### config.mk
export PLATFORM = ihp-sg13g2
export DESIGN_NAME = alu_arbiter_flat
export DESIGN_NICKNAME = d
export VERILOG_FILES = /design/src/rtl/alu_pkg.sv /design/src/rtl/alu_arbiter_if.sv /design/src/rtl/alu_arbiter_rr_arb2.sv /design/src/rtl/alu_arbiter.sv /design/src/flat_wrapper.sv
export SDC_FILE = /design/constraint.sdc
export NUM_CORES = 1
export LEC_CHECK = 0
export BUFFER_PORTS_ARGS = -buffer_cell sg13g2_buf_2
export CAP_MARGIN = 20
export CORE_ASPECT_RATIO = 0.7
export CORE_MARGIN = 25
export CORE_UTILIZATION = 38
export CTS_CLUSTER_SIZE = 4
export DETAILED_ROUTE_END_ITERATION = 8
export PLACE_DENSITY = 0.65
export SKIP_CTS_REPAIR_TIMING = 1
export SYNTH_ARGS = -nofsm -noshare
export SYNTH_HDL_FRONTEND = slang
export SYNTH_HIERARCHICAL = 1
export SYNTH_SLANG_ARGS = --single-unit
### constraint.sdc
create_clock -name clk -period 1.5 [get_ports clk]
set_input_delay 0.3 -clock clk [delete_from_list [all_inputs] [get_ports clk]]
set_output_delay 0.3 -clock clk [all_outputs]
set_load 0.05 [all_outputs]
### src/rtl/alu_pkg.sv
// Shared definitions for the ALU arbiter: opcodes, FSM encoding, requester
// count and the round-robin grant function.
package alu_pkg;

  localparam int NUM_REQ = 2;
  localparam int OP_W    = 4;
  localparam int INSTR_W = 32;

  localparam logic [OP_W-1:0] OP_AND     = 4'b0000;
  localparam logic [OP_W-1:0] OP_OR      = 4'b0001;
  localparam logic [OP_W-1:0] OP_XOR     = 4'b0010;
  localparam logic [OP_W-1:0] OP_ADD     = 4'b0011;
  localparam logic [OP_W-1:0] OP_ADD_ALT = 4'b0100;
  localparam logic [OP_W-1:0] OP_SLT     = 4'b0101;
  localparam logic [OP_W-1:0] OP_SLTU    = 4'b0110;
  localparam logic [OP_W-1:0] OP_SLL     = 4'b0111;
  localparam logic [OP_W-1:0] OP_SRL     = 4'b1000;
  localparam logic [OP_W-1:0] OP_SRA     = 4'b1001;

  localparam logic [1:0] ST_IDLE = 2'd0;
  localparam logic [1:0] ST_EXEC = 2'd1;
  localparam logic [1:0] ST_RESP = 2'd2;

  // Non-width control fields captured alongside the operands.
  typedef struct packed {
    logic                id;
    logic                branch;
    logic [INSTR_W-1:0]  instruction;
    logic [OP_W-1:0]     opcode;
    logic                cin;
  } op_ctrl_t;

  function automatic logic [NUM_REQ-1:0] rr_grant(input logic [NUM_REQ-1:0] valid,
                                                  input logic               ptr);
    logic [NUM_REQ-1:0] g;
    case (valid)
      2'b01:   g = 2'b01;
      2'b10:   g = 2'b10;
      2'b11:   g = ptr ? 2'b10 : 2'b01;
      default: g = 2'b00;
    endcase
    return g;
  endfunction

endpackage

### src/rtl/alu_arbiter_if.sv
// Request, ALU and response signals of the ALU arbiter; slave is the arbiter
// side, master is the issue logic / ALU / consumer side.
interface alu_arbiter_if #(
  parameter int WIDTH = 32
) ();
  import alu_pkg::*;

  logic [NUM_REQ-1:0]         req_valid;
  logic [NUM_REQ-1:0]         req_ready;
  logic [NUM_REQ*WIDTH-1:0]   req_a;
  logic [NUM_REQ*WIDTH-1:0]   req_b;
  logic [NUM_REQ-1:0]         req_cin;
  logic [NUM_REQ*OP_W-1:0]    req_opcode;
  logic [NUM_REQ*INSTR_W-1:0] req_instruction;
  logic [NUM_REQ-1:0]         req_branch;

  logic [WIDTH-1:0]           alu_a;
  logic [WIDTH-1:0]           alu_b;
  logic                       alu_cin;
  logic [OP_W-1:0]            alu_opcode;
  logic [INSTR_W-1:0]         alu_instruction;
  logic                       alu_branch;
  logic [WIDTH-1:0]           alu_out;
  logic                       alu_branch_taken;

  logic                       rsp_valid;
  logic                       rsp_ready;
  logic                       rsp_id;
  logic [WIDTH-1:0]           rsp_out;
  logic                       rsp_branch_taken;

  modport slave (
    input  req_valid, req_a, req_b, req_cin, req_opcode, req_instruction, req_branch,
    input  alu_out, alu_branch_taken, rsp_ready,
    output req_ready, alu_a, alu_b, alu_cin, alu_opcode, alu_instruction, alu_branch,
    output rsp_valid, rsp_id, rsp_out, rsp_branch_taken
  );

  modport master (
    output req_valid, req_a, req_b, req_cin, req_opcode, req_instruction, req_branch,
    output alu_out, alu_branch_taken, rsp_ready,
    input  req_ready, alu_a, alu_b, alu_cin, alu_opcode, alu_instruction, alu_branch,
    input  rsp_valid, rsp_id, rsp_out, rsp_branch_taken
  );

endinterface

### src/rtl/alu_arbiter_rr_arb2.sv
// Two-way round-robin arbiter: combinational grant from valid and the
// priority pointer; the pointer moves past the winner on each accept.
module rr_arb2
  import alu_pkg::*;
(
  input  logic               clk,
  input  logic               rst_n,
  input  logic [NUM_REQ-1:0] req_valid_i,
  input  logic               can_accept_i,
  output logic [NUM_REQ-1:0] req_ready_o,
  output logic               accept_o,
  output logic               accept_id_o
);

  logic               ptr_q;
  logic               ptr_d;
  logic [NUM_REQ-1:0] grant;

  assign grant       = rr_grant(req_valid_i, ptr_q);
  assign req_ready_o = grant & {NUM_REQ{can_accept_i}};
  // grant is a subset of valid, so any ready bit is an accept
  assign accept_o    = |req_ready_o;
  assign accept_id_o = req_ready_o[1];

  always_comb begin
    ptr_d = ptr_q;
    if (accept_o) ptr_d = ~accept_id_o;
  end

  always_ff @(posedge clk or negedge rst_n) begin
    if (!rst_n) ptr_q <= 1'b0;
    else        ptr_q <= ptr_d;
  end

endmodule

### src/rtl/alu_arbiter.sv
// Shares one combinational ALU between two requesters: accepts a request,
// presents its registered operands for one cycle, then holds the tagged result.
//
// state | meaning
// IDLE  | nothing in flight, any granted request is accepted
// EXEC  | captured operands drive the ALU; result captured at the next edge
// RESP  | response held until rsp_ready; a new request may be accepted alongside
module alu_arbiter
  import alu_pkg::*;
#(
  parameter int WIDTH = 32
) (
  input logic          clk,
  input logic          rst_n,
  alu_arbiter_if.slave bus
);

  logic [1:0]       state_q;
  logic [1:0]       state_d;
  logic             can_accept;
  logic             accept;
  logic             accept_id;

  logic [WIDTH-1:0] a_q;
  logic [WIDTH-1:0] a_d;
  logic [WIDTH-1:0] b_q;
  logic [WIDTH-1:0] b_d;
  op_ctrl_t         ctrl_q;
  op_ctrl_t         ctrl_d;

  logic [WIDTH-1:0] rsp_out_q;
  logic [WIDTH-1:0] rsp_out_d;
  logic             rsp_id_q;
  logic             rsp_id_d;
  logic             rsp_taken_q;
  logic             rsp_taken_d;

  // Gated by rst_n so req_ready stays low for the whole reset assertion.
  assign can_accept = rst_n & ((state_q == ST_IDLE) |
                               ((state_q == ST_RESP) & bus.rsp_ready));

  rr_arb2 u_arb (
    .clk          (clk),
    .rst_n        (rst_n),
    .req_valid_i  (bus.req_valid),
    .can_accept_i (can_accept),
    .req_ready_o  (bus.req_ready),
    .accept_o     (accept),
    .accept_id_o  (accept_id)
  );

  always_comb begin
    state_d = state_q;
    case (state_q)
      ST_IDLE: if (accept) state_d = ST_EXEC;
      ST_EXEC: state_d = ST_RESP;
      ST_RESP: if (bus.rsp_ready) state_d = accept ? ST_EXEC : ST_IDLE;
      default: state_d = ST_IDLE;
    endcase
  end

  always_comb begin
    a_d    = a_q;
    b_d    = b_q;
    ctrl_d = ctrl_q;
    if (accept) begin
      a_d    = accept_id ? bus.req_a[WIDTH +: WIDTH] : bus.req_a[0 +: WIDTH];
      b_d    = accept_id ? bus.req_b[WIDTH +: WIDTH] : bus.req_b[0 +: WIDTH];
      ctrl_d = '{
        id:          accept_id,
        branch:      bus.req_branch[accept_id],
        instruction: accept_id ? bus.req_instruction[INSTR_W +: INSTR_W]
                               : bus.req_instruction[0 +: INSTR_W],
        opcode:      accept_id ? bus.req_opcode[OP_W +: OP_W]
                               : bus.req_opcode[0 +: OP_W],
        cin:         bus.req_cin[accept_id]
      };
    end
  end

  always_comb begin
    rsp_out_d   = rsp_out_q;
    rsp_id_d    = rsp_id_q;
    rsp_taken_d = rsp_taken_q;
    if (state_q == ST_EXEC) begin
      rsp_out_d   = bus.alu_out;
      rsp_id_d    = ctrl_q.id;
      rsp_taken_d = bus.alu_branch_taken;
    end
  end

  always_ff @(posedge clk or negedge rst_n) begin
    if (!rst_n) begin
      state_q     <= ST_IDLE;
      a_q         <= '0;
      b_q         <= '0;
      ctrl_q      <= '0;
      rsp_out_q   <= '0;
      rsp_id_q    <= 1'b0;
      rsp_taken_q <= 1'b0;
    end else begin
      state_q     <= state_d;
      a_q         <= a_d;
      b_q         <= b_d;
      ctrl_q      <= ctrl_d;
      rsp_out_q   <= rsp_out_d;
      rsp_id_q    <= rsp_id_d;
      rsp_taken_q <= rsp_taken_d;
    end
  end

  // Operand registers keep driving the ALU outside EXEC to avoid toggling it.
  assign bus.alu_a            = a_q;
  assign bus.alu_b            = b_q;
  assign bus.alu_cin          = ctrl_q.cin;
  assign bus.alu_opcode       = ctrl_q.opcode;
  assign bus.alu_instruction  = ctrl_q.instruction;
  assign bus.alu_branch       = ctrl_q.branch;

  assign bus.rsp_valid        = (state_q == ST_RESP);
  assign bus.rsp_id           = rsp_id_q;
  assign bus.rsp_out          = rsp_out_q;
  assign bus.rsp_branch_taken = rsp_taken_q;

endmodule

### src/flat_wrapper.sv
// flat-port wrapper written by rule: the top's interface ports become plain ports
module alu_arbiter_flat import alu_pkg::*;
#(
  parameter int WIDTH = 32
)
  (clk, rst_n, bus_req_valid, bus_req_a, bus_req_b, bus_req_cin, bus_req_opcode, bus_req_instruction, bus_req_branch, bus_alu_out, bus_alu_branch_taken, bus_rsp_ready, bus_req_ready, bus_alu_a, bus_alu_b, bus_alu_cin, bus_alu_opcode, bus_alu_instruction, bus_alu_branch, bus_rsp_valid, bus_rsp_id, bus_rsp_out, bus_rsp_branch_taken);
  alu_arbiter_if #(.WIDTH(WIDTH)) bus_i ();
  input logic clk;
  input logic rst_n;
  input wire logic [$bits(bus_i.req_valid)-1:0] bus_req_valid;
  input wire logic [$bits(bus_i.req_a)-1:0] bus_req_a;
  input wire logic [$bits(bus_i.req_b)-1:0] bus_req_b;
  input wire logic [$bits(bus_i.req_cin)-1:0] bus_req_cin;
  input wire logic [$bits(bus_i.req_opcode)-1:0] bus_req_opcode;
  input wire logic [$bits(bus_i.req_instruction)-1:0] bus_req_instruction;
  input wire logic [$bits(bus_i.req_branch)-1:0] bus_req_branch;
  input wire logic [$bits(bus_i.alu_out)-1:0] bus_alu_out;
  input wire logic [$bits(bus_i.alu_branch_taken)-1:0] bus_alu_branch_taken;
  input wire logic [$bits(bus_i.rsp_ready)-1:0] bus_rsp_ready;
  output wire logic [$bits(bus_i.req_ready)-1:0] bus_req_ready;
  output wire logic [$bits(bus_i.alu_a)-1:0] bus_alu_a;
  output wire logic [$bits(bus_i.alu_b)-1:0] bus_alu_b;
  output wire logic [$bits(bus_i.alu_cin)-1:0] bus_alu_cin;
  output wire logic [$bits(bus_i.alu_opcode)-1:0] bus_alu_opcode;
  output wire logic [$bits(bus_i.alu_instruction)-1:0] bus_alu_instruction;
  output wire logic [$bits(bus_i.alu_branch)-1:0] bus_alu_branch;
  output wire logic [$bits(bus_i.rsp_valid)-1:0] bus_rsp_valid;
  output wire logic [$bits(bus_i.rsp_id)-1:0] bus_rsp_id;
  output wire logic [$bits(bus_i.rsp_out)-1:0] bus_rsp_out;
  output wire logic [$bits(bus_i.rsp_branch_taken)-1:0] bus_rsp_branch_taken;
  assign bus_i.req_valid = bus_req_valid;
  assign bus_i.req_a = bus_req_a;
  assign bus_i.req_b = bus_req_b;
  assign bus_i.req_cin = bus_req_cin;
  assign bus_i.req_opcode = bus_req_opcode;
  assign bus_i.req_instruction = bus_req_instruction;
  assign bus_i.req_branch = bus_req_branch;
  assign bus_i.alu_out = bus_alu_out;
  assign bus_i.alu_branch_taken = bus_alu_branch_taken;
  assign bus_i.rsp_ready = bus_rsp_ready;
  assign bus_req_ready = bus_i.req_ready;
  assign bus_alu_a = bus_i.alu_a;
  assign bus_alu_b = bus_i.alu_b;
  assign bus_alu_cin = bus_i.alu_cin;
  assign bus_alu_opcode = bus_i.alu_opcode;
  assign bus_alu_instruction = bus_i.alu_instruction;
  assign bus_alu_branch = bus_i.alu_branch;
  assign bus_rsp_valid = bus_i.rsp_valid;
  assign bus_rsp_id = bus_i.rsp_id;
  assign bus_rsp_out = bus_i.rsp_out;
  assign bus_rsp_branch_taken = bus_i.rsp_branch_taken;
  alu_arbiter #(.WIDTH(WIDTH)) u_core (.clk(clk), .rst_n(rst_n), .bus(bus_i));
endmodule
==> results_dict.tcl, run 1 <==
set metrics [dict create \
    path_max_fanout 4 \
    routed-wl-metal4_um 174 \
    multi_input_area_um2 4482 \
    final_util 0.5503 \
    fin_hold_ws_ns 0.1242 \
    outcome "finished with violations" \
    rsz0062_at_grt "true" \
    critPathKind "reg -> out" \
    seqCellArea_um2 6860 \
    ant_nets 0 \
    r2r-end "u_core/bus.alu_a[10]" \
    cts_tree "built" \
    violations "fanout limit" \
    setup_viol 0 \
    critPathRequiredTime_ns 1.20 \
    tightest_slew_ns 0.2442 \
    layout-drive-gt1-share 0.5137 \
    grtUsageTotal 0.08139 \
    finalCriticalPeriod_ns 1.420 \
    nFillCells 1618 \
    diodes 0 \
    cts_buffers 49 \
    nets 1145 \
    ys_seq_elements 140 \
    holdPathStages 2 \
    wl_per_cell_um 37.26 \
    vias 5050 \
    r2r_slack_ns 0.09 \
    power_density_nw_per_um2 1091 \
    clock_sinks 140 \
    routabilityCongestion 0.6545 \
    boundaryPins 381 \
    dp_cells 849 \
    viasPerCell 5.531 \
    portBuffers 380 \
    rr_startpoint "u_core/state_q[1]" \
    htreeDepth 5 \
    ys_seq_area_frac 0.5577 \
    num_tap_cells 0 \
    synth_cells 462 \
    dp_hpwl_um 28630 \
    drv_fanout 1 \
    grt_pass1_wl_um 46860 \
    start_util 0.3888 \
    cp-end-kind "output port" \
    syn_to_final_growth_pct 41.53 \
    wl_metal3_um 16900 \
    stdcell_count 913 \
    max_freq_ghz 0.7043 \
    dieArea_um2 53140 \
    grt_max_degree 17 \
    min-delay-path-class "in -> reg" \
    power.leakage_nw 1059 \
    timing.slew.headroom 0.9026 \
    hold_viol_final 0 \
    clock_latency_ns 0.37 \
    syn_area_per_cell_um2 26.62 \
    drtPass1Iterations 4 \
    die-height_um 200.5 \
    cap_violations 0 \
    critPathArrivalTime_ns 1.12 \
    finalCritPeriodShare 0.9465 \
    wl_metal2_um 16940 \
    r2r.worst_path.cells 9 \
    clk_pin_slew_ns 0.03 \
    core_area_um2 31630 \
    syn_area_um2 12300 \
    synth_warnings 5 \
    clock-skew-final_ns 0.01715 \
    report.power.total_mw 18.98 \
    drt_iter0_drc 168 \
    ys_types 17 \
    slew_violations 0 \
    grt_antenna_before_repair 0 \
    critPathLaunchType "flop" \
    hold_end "u_core/bus.rsp_out[18]" \
    ctsRootBufferMaster "buf_8" \
    hold_start "bus_alu_out[18]" \
    clock_path_buffers 3 \
    grt_remaining_overflow 0 \
    routed_wl_um 34020 \
    drc 0 \
    synth_nets 704 \
    grt_pass1_vias 5747 \
    die_x_um 265.0 \
    peakVddDrop_mv 9.348 \
    rows 39 \
]
## cell type report
type	instances	area share
Timing Repair Buffer	455	0.2566
Inverter	5	0.001564
Clock inverter	12	0.003753
Sequential cell	140	0.3941
Clock buffer	49	0.08642
Multi-Input combinational cell	252	0.2575
## where the power goes
| part | total [mW] | internal, mW | switching (mW) |
|---|---|---|---|
| logic | 6.60 | 2.52 | 4.08 |
| clock network | 4.54 | 3.18 | 1.35 |
| registers | 7.85 | 7.29 | 0.557 |
## worst max-delay path: stages, from the launching register on
cell and delay (ns):
dfrbpq_2 0.18, nor2b_2 0.10, nor3_2 0.10, nand2_2 0.07, a21oi_2 0.10, buf_8 0.11
buf_16 0.07
## how the worst max path moves through the flow
| stage | from | to |
|---|---|---|
| 5_1_grt | u_core/state_q[1] | bus_req_ready[1] |
| 3_3_place_gp | bus_rsp_ready | u_core/bus.alu_opcode[1] |
| 6_report | u_core/state_q[1] | bus_req_ready[1] |
| 3_5_place_dp | bus_rsp_ready | u_core/bus.alu_opcode[1] |
| 2_1_floorplan | bus_rsp_ready | u_core/bus.alu_a[0] |
| 4_1_cts | u_core/state_q[1] | bus_req_ready[1] |
## logic make-up after synthesis
kind of cell,share of synthesized area
muxes,0.3526
DFF,0.5577
buffers and inverters,0.08011
and+or+nand+nor,0.006197
AOI/OAI and AO/OA,0.003390
## layout by cell type (no fill, tap or decap), types with 2 or more instances in the layout
cell type	n
mux2_1	239
buf_16	19
inv_1	17
nor2b_1	2
buf_4	3
buf_8	53
buf_2	387
buf_1	42
dfrbpq_1	139
nand2_2	2
## registers in the layout, indices dropped and copies added, names as in the netlist
register                     count
u_core/bus.alu_opcode            4
u_core/bus.alu_b                32
u_core/bus.rsp_out              32
u_core/bus.alu_cin               1
u_core/u_arb/ptr_q               1
u_core/bus.alu_instruction      32
u_core/ctrl_q                    1
u_core/bus.alu_branch            1
u_core/bus.rsp_id                1
u_core/bus.alu_a                32
u_core/state_q                   2
u_core/bus.rsp_branch_taken      1
## cells in the mapped netlist
| cell | instances | area (um2) |
|---|---|---|
| and2_1 | 1 | 9.072 |
| buf_1 | 37 | 268.5 |
| nor2b_1 | 3 | 27.22 |
| a21o_1 | 1 | 12.70 |
| dfrbpq_1 | 140 | 6858 |
| inv_1 | 5 | 27.22 |
| buf_16 | 8 | 362.9 |
| mux2_1 | 239 | 4336 |
| buf_4 | 8 | 116.1 |
| buf_8 | 7 | 165.1 |
| buf_2 | 5 | 45.36 |
| nor3_1 | 2 | 18.14 |
| nor2_1 | 1 | 7.258 |
| a21oi_1 | 1 | 9.072 |
| o21ai_1 | 1 | 9.072 |
| a22oi_1 | 1 | 10.85 |
| nand2_1 | 2 | 14.52 |
## routing by layer
layer	vias to the layer above	GRT usage	share of wire
Metal5	-	0	0
Metal4	0	0	0.0051
Metal3	24	0.1489	0.50
Metal2	2406	0.1791	0.50
Metal1	2620	-	-
## stage by stage
stage	TNS [ns]	instance area [um2]	worst slack (ns)
after floorplan	0	12300	0.1405
after detailed placement	-0.2498	15720	-0.02569
after global routing	-0.08629	17410	-0.02200
final	0	17410	0.08023
after global placement	-0.1045	15720	-0.02405
after CTS	-0.2435	17290	-0.1859
(Power assumes the default switching activity.)
==> run 2, diff against run 1 <==
--- a/config.mk
+++ b/config.mk
@@ -5,6 +5,7 @@
 export SDC_FILE = /design/constraint.sdc
 export NUM_CORES = 1
 export LEC_CHECK = 0
+export ABC_AREA = 1
 export BUFFER_PORTS_ARGS = -buffer_cell sg13g2_buf_2
 export CAP_MARGIN = 20
 export CORE_ASPECT_RATIO = 0.7
@@ -12,7 +13,7 @@
 export CORE_UTILIZATION = 38
 export CTS_CLUSTER_SIZE = 4
 export DETAILED_ROUTE_END_ITERATION = 8
-export PLACE_DENSITY = 0.65
+export PLACE_DENSITY = 0.76
 export SKIP_CTS_REPAIR_TIMING = 1
 export SYNTH_ARGS = -nofsm -noshare
 export SYNTH_HDL_FRONTEND = slang
==> results_dict.tcl, run 2 <==
set metrics [dict create \
    outcome "finished with violations" \
    violations "fanout limit" \
    boundaryPins 381 \
    ys_seq_area_frac 0.4558 \
    final_area_um2 20000 \
    layout_common_cells "407 x buf_2, 252 x nand2_1, 139 x dfrbpq_1, 104 x nand2b_1, 96 x nand2_2" \
    dp_hpwl_um 35100 \
    grtUsageTotal 0.08440 \
    ys_types 19 \
    cpMaxStageDelayCell "dfrbpq_1" \
    clk_pin_slew_ns 0.03 \
    cp-end-kind "output port" \
    ys_seq_elements 140 \
    slew_violations 0 \
    path_max_fanout 3 \
    drc 0 \
    syn_area_um2 15050 \
    wl_per_cell_um 28.39 \
    viasPerCell 4.964 \
    synthFlopType "dfrbpq_1" \
    syn_area_per_cell_um2 15.56 \
    critPathArrivalTime_ns 1.13 \
    num_tap_cells 0 \
    diodes 0 \
    grt_pass1_vias 8039 \
    synth_nets 1209 \
    clock_latency_ns 0.36 \
    nets 1697 \
    critPathKind "reg -> out" \
    slowest_delay_ns 0.18 \
    clock_path_buffers 3 \
    portBuffers 380 \
    grt_max_degree 17 \
    peakVddDrop_mv 28.67 \
    routed_wl_um 41600 \
    final_util 0.5189 \
    max_freq_ghz 0.7011 \
    syn_to_final_growth_pct 32.92 \
    finalCriticalPeriod_ns 1.426 \
    synth_top_area_frac 0.4558 \
    die-height_um 216.5 \
    dpl-instance-area_um2 18370 \
    path_buf_inv 4 \
    stdcell_count 1465 \
    rows 43 \
    ant_nets 0 \
    layout_commonest_cell "buf_2" \
    crit_chain "inv_4, nor2_2, nor3_2, buf_1, nand2_2, nand2b_1, inv_2, buf_8" \
    cts_buffers 49 \
    synth_cells 967 \
    synth_top_area_cell "dfrbpq_1" \
    drtPass1Iterations 4 \
    core_area_um2 38540 \
    timing.slew.headroom 0.9023 \
    die_x_um 287.8 \
    setup_viol 0 \
    cts_tree "built" \
    yosysMostFrequentCell "nand2_1" \
    cap_violations 0 \
    pre_cts_ws_ns -0.2066 \
    drv_fanout 1 \
    report.power.total_mw 20.76 \
    crit_family "simple AND/OR/NAND/NOR gates" \
    layout-drive-gt1-share 0.4840 \
    tightest_slew_ns 0.2449 \
    critPathLaunchType "flop" \
    min-delay-path-class "in -> reg" \
    dieArea_um2 62310 \
    setup_ws_ns 0.07373 \
    power_density_nw_per_um2 1038 \
    dp_cells 1404 \
    fin_hold_ws_ns 0.1079 \
    power.leakage_nw 1322 \
    clock-skew-final_ns 0.007083 \
    start_util 0.3904 \
    nFillCells 2221 \
    routabilityCongestion 0.6195 \
    htreeDepth 5 \
    vias 7272 \
    drt_iter0_drc 295 \
    grt_pass1_wl_um 59680 \
    hold_viol_final 0 \
    ctsRootBufferMaster "buf_8" \
    yosys-top-cells-count "252 x nand2_1, 140 x dfrbpq_1, 104 x nand2b_1" \
    grt_remaining_overflow 0 \
    clock_sinks 140 \
    finalCritPeriodShare 0.9508 \
    synth_warnings 5 \
    critPathRequiredTime_ns 1.20 \
    tns_ns 0 \
    grt_antenna_before_repair 0 \
    synth.top_cells.by_area "dfrbpq_1 46%, nand2_1 12%, nand2_2 6.9%" \
]
run 2: cell types whose count changed after synthesis, moves of 2 or more:
cell | before | now
o21ai_1 | 1 | 35
buf_8 | 7 | 22
inv_4 | 0 | 2
nor2b_2 | 0 | 69
nand2b_1 | 0 | 104
buf_4 | 8 | 13
inv_1 | 5 | 37
nor2_1 | 1 | 57
buf_16 | 8 | 15
nand2_1 | 2 | 252
nand2_2 | 0 | 96
nor2_2 | 0 | 47
mux2_1 | 239 | 0
nor2b_1 | 3 | 33
run 2: kinds of logic (layout without fill, tap and decap cells):
group	count (synthesis)	after routing	synth area share
buffers and inverters	130	628	0.1273
AO/OA/AOI/OAI	36	36	0.02171
AND/OR/NAND/NOR	661	661	0.3952
flip-flops	140	140	0.4558
run 2: final timing paths:
check                      cells after the start                             to                         from  slack [ns]
hold reg to reg                                2    u_core/bus.rsp_branch_taken  u_core/bus.rsp_branch_taken        0.29
min in group asynchronous                      3           u_core/bus.alu_a[25]                        rst_n        0.48
hold / removal                                 3    u_core/bus.rsp_branch_taken         bus_alu_branch_taken        0.11
setup reg to reg                              13           u_core/bus.alu_a[30]            u_core/state_q[1]        0.15
setup / recovery                               8               bus_req_ready[0]            u_core/state_q[1]        0.07
max in group asynchronous                      5  u_core/bus.alu_instruction[3]                        rst_n        0.35
run 2: final cells by class:
cell class	count	area, um2	area share
sequential	140	6860	0.3430
multi-input combinational	697	6292	0.3146
timing repair buffer	528	5053	0.2527
clock buffer	49	1504	0.07521
inverter	39	225.0	0.01125
clock inverter	12	65.32	0.003266
run 2: where the power goes:
group | switching, mW | total (mW) | internal, mW
Clock | 1.38 | 4.56 | 3.18
Combinational | 5.30 | 8.06 | 2.75
Sequential | 0.612 | 8.14 | 7.53
run 2: per-layer routing:
layer,global-route usage,vias up,routed length [um]
Metal5,0,-,0
Metal4,0,0,139
Metal3,0.1565,42,21060
Metal2,0.1828,3263,20390
Metal1,-,3967,-
run 2: worst min-delay path: stages:
cell	delay, ns
buf_2	0.06
inv_1	0.03
o21ai_1	0.05
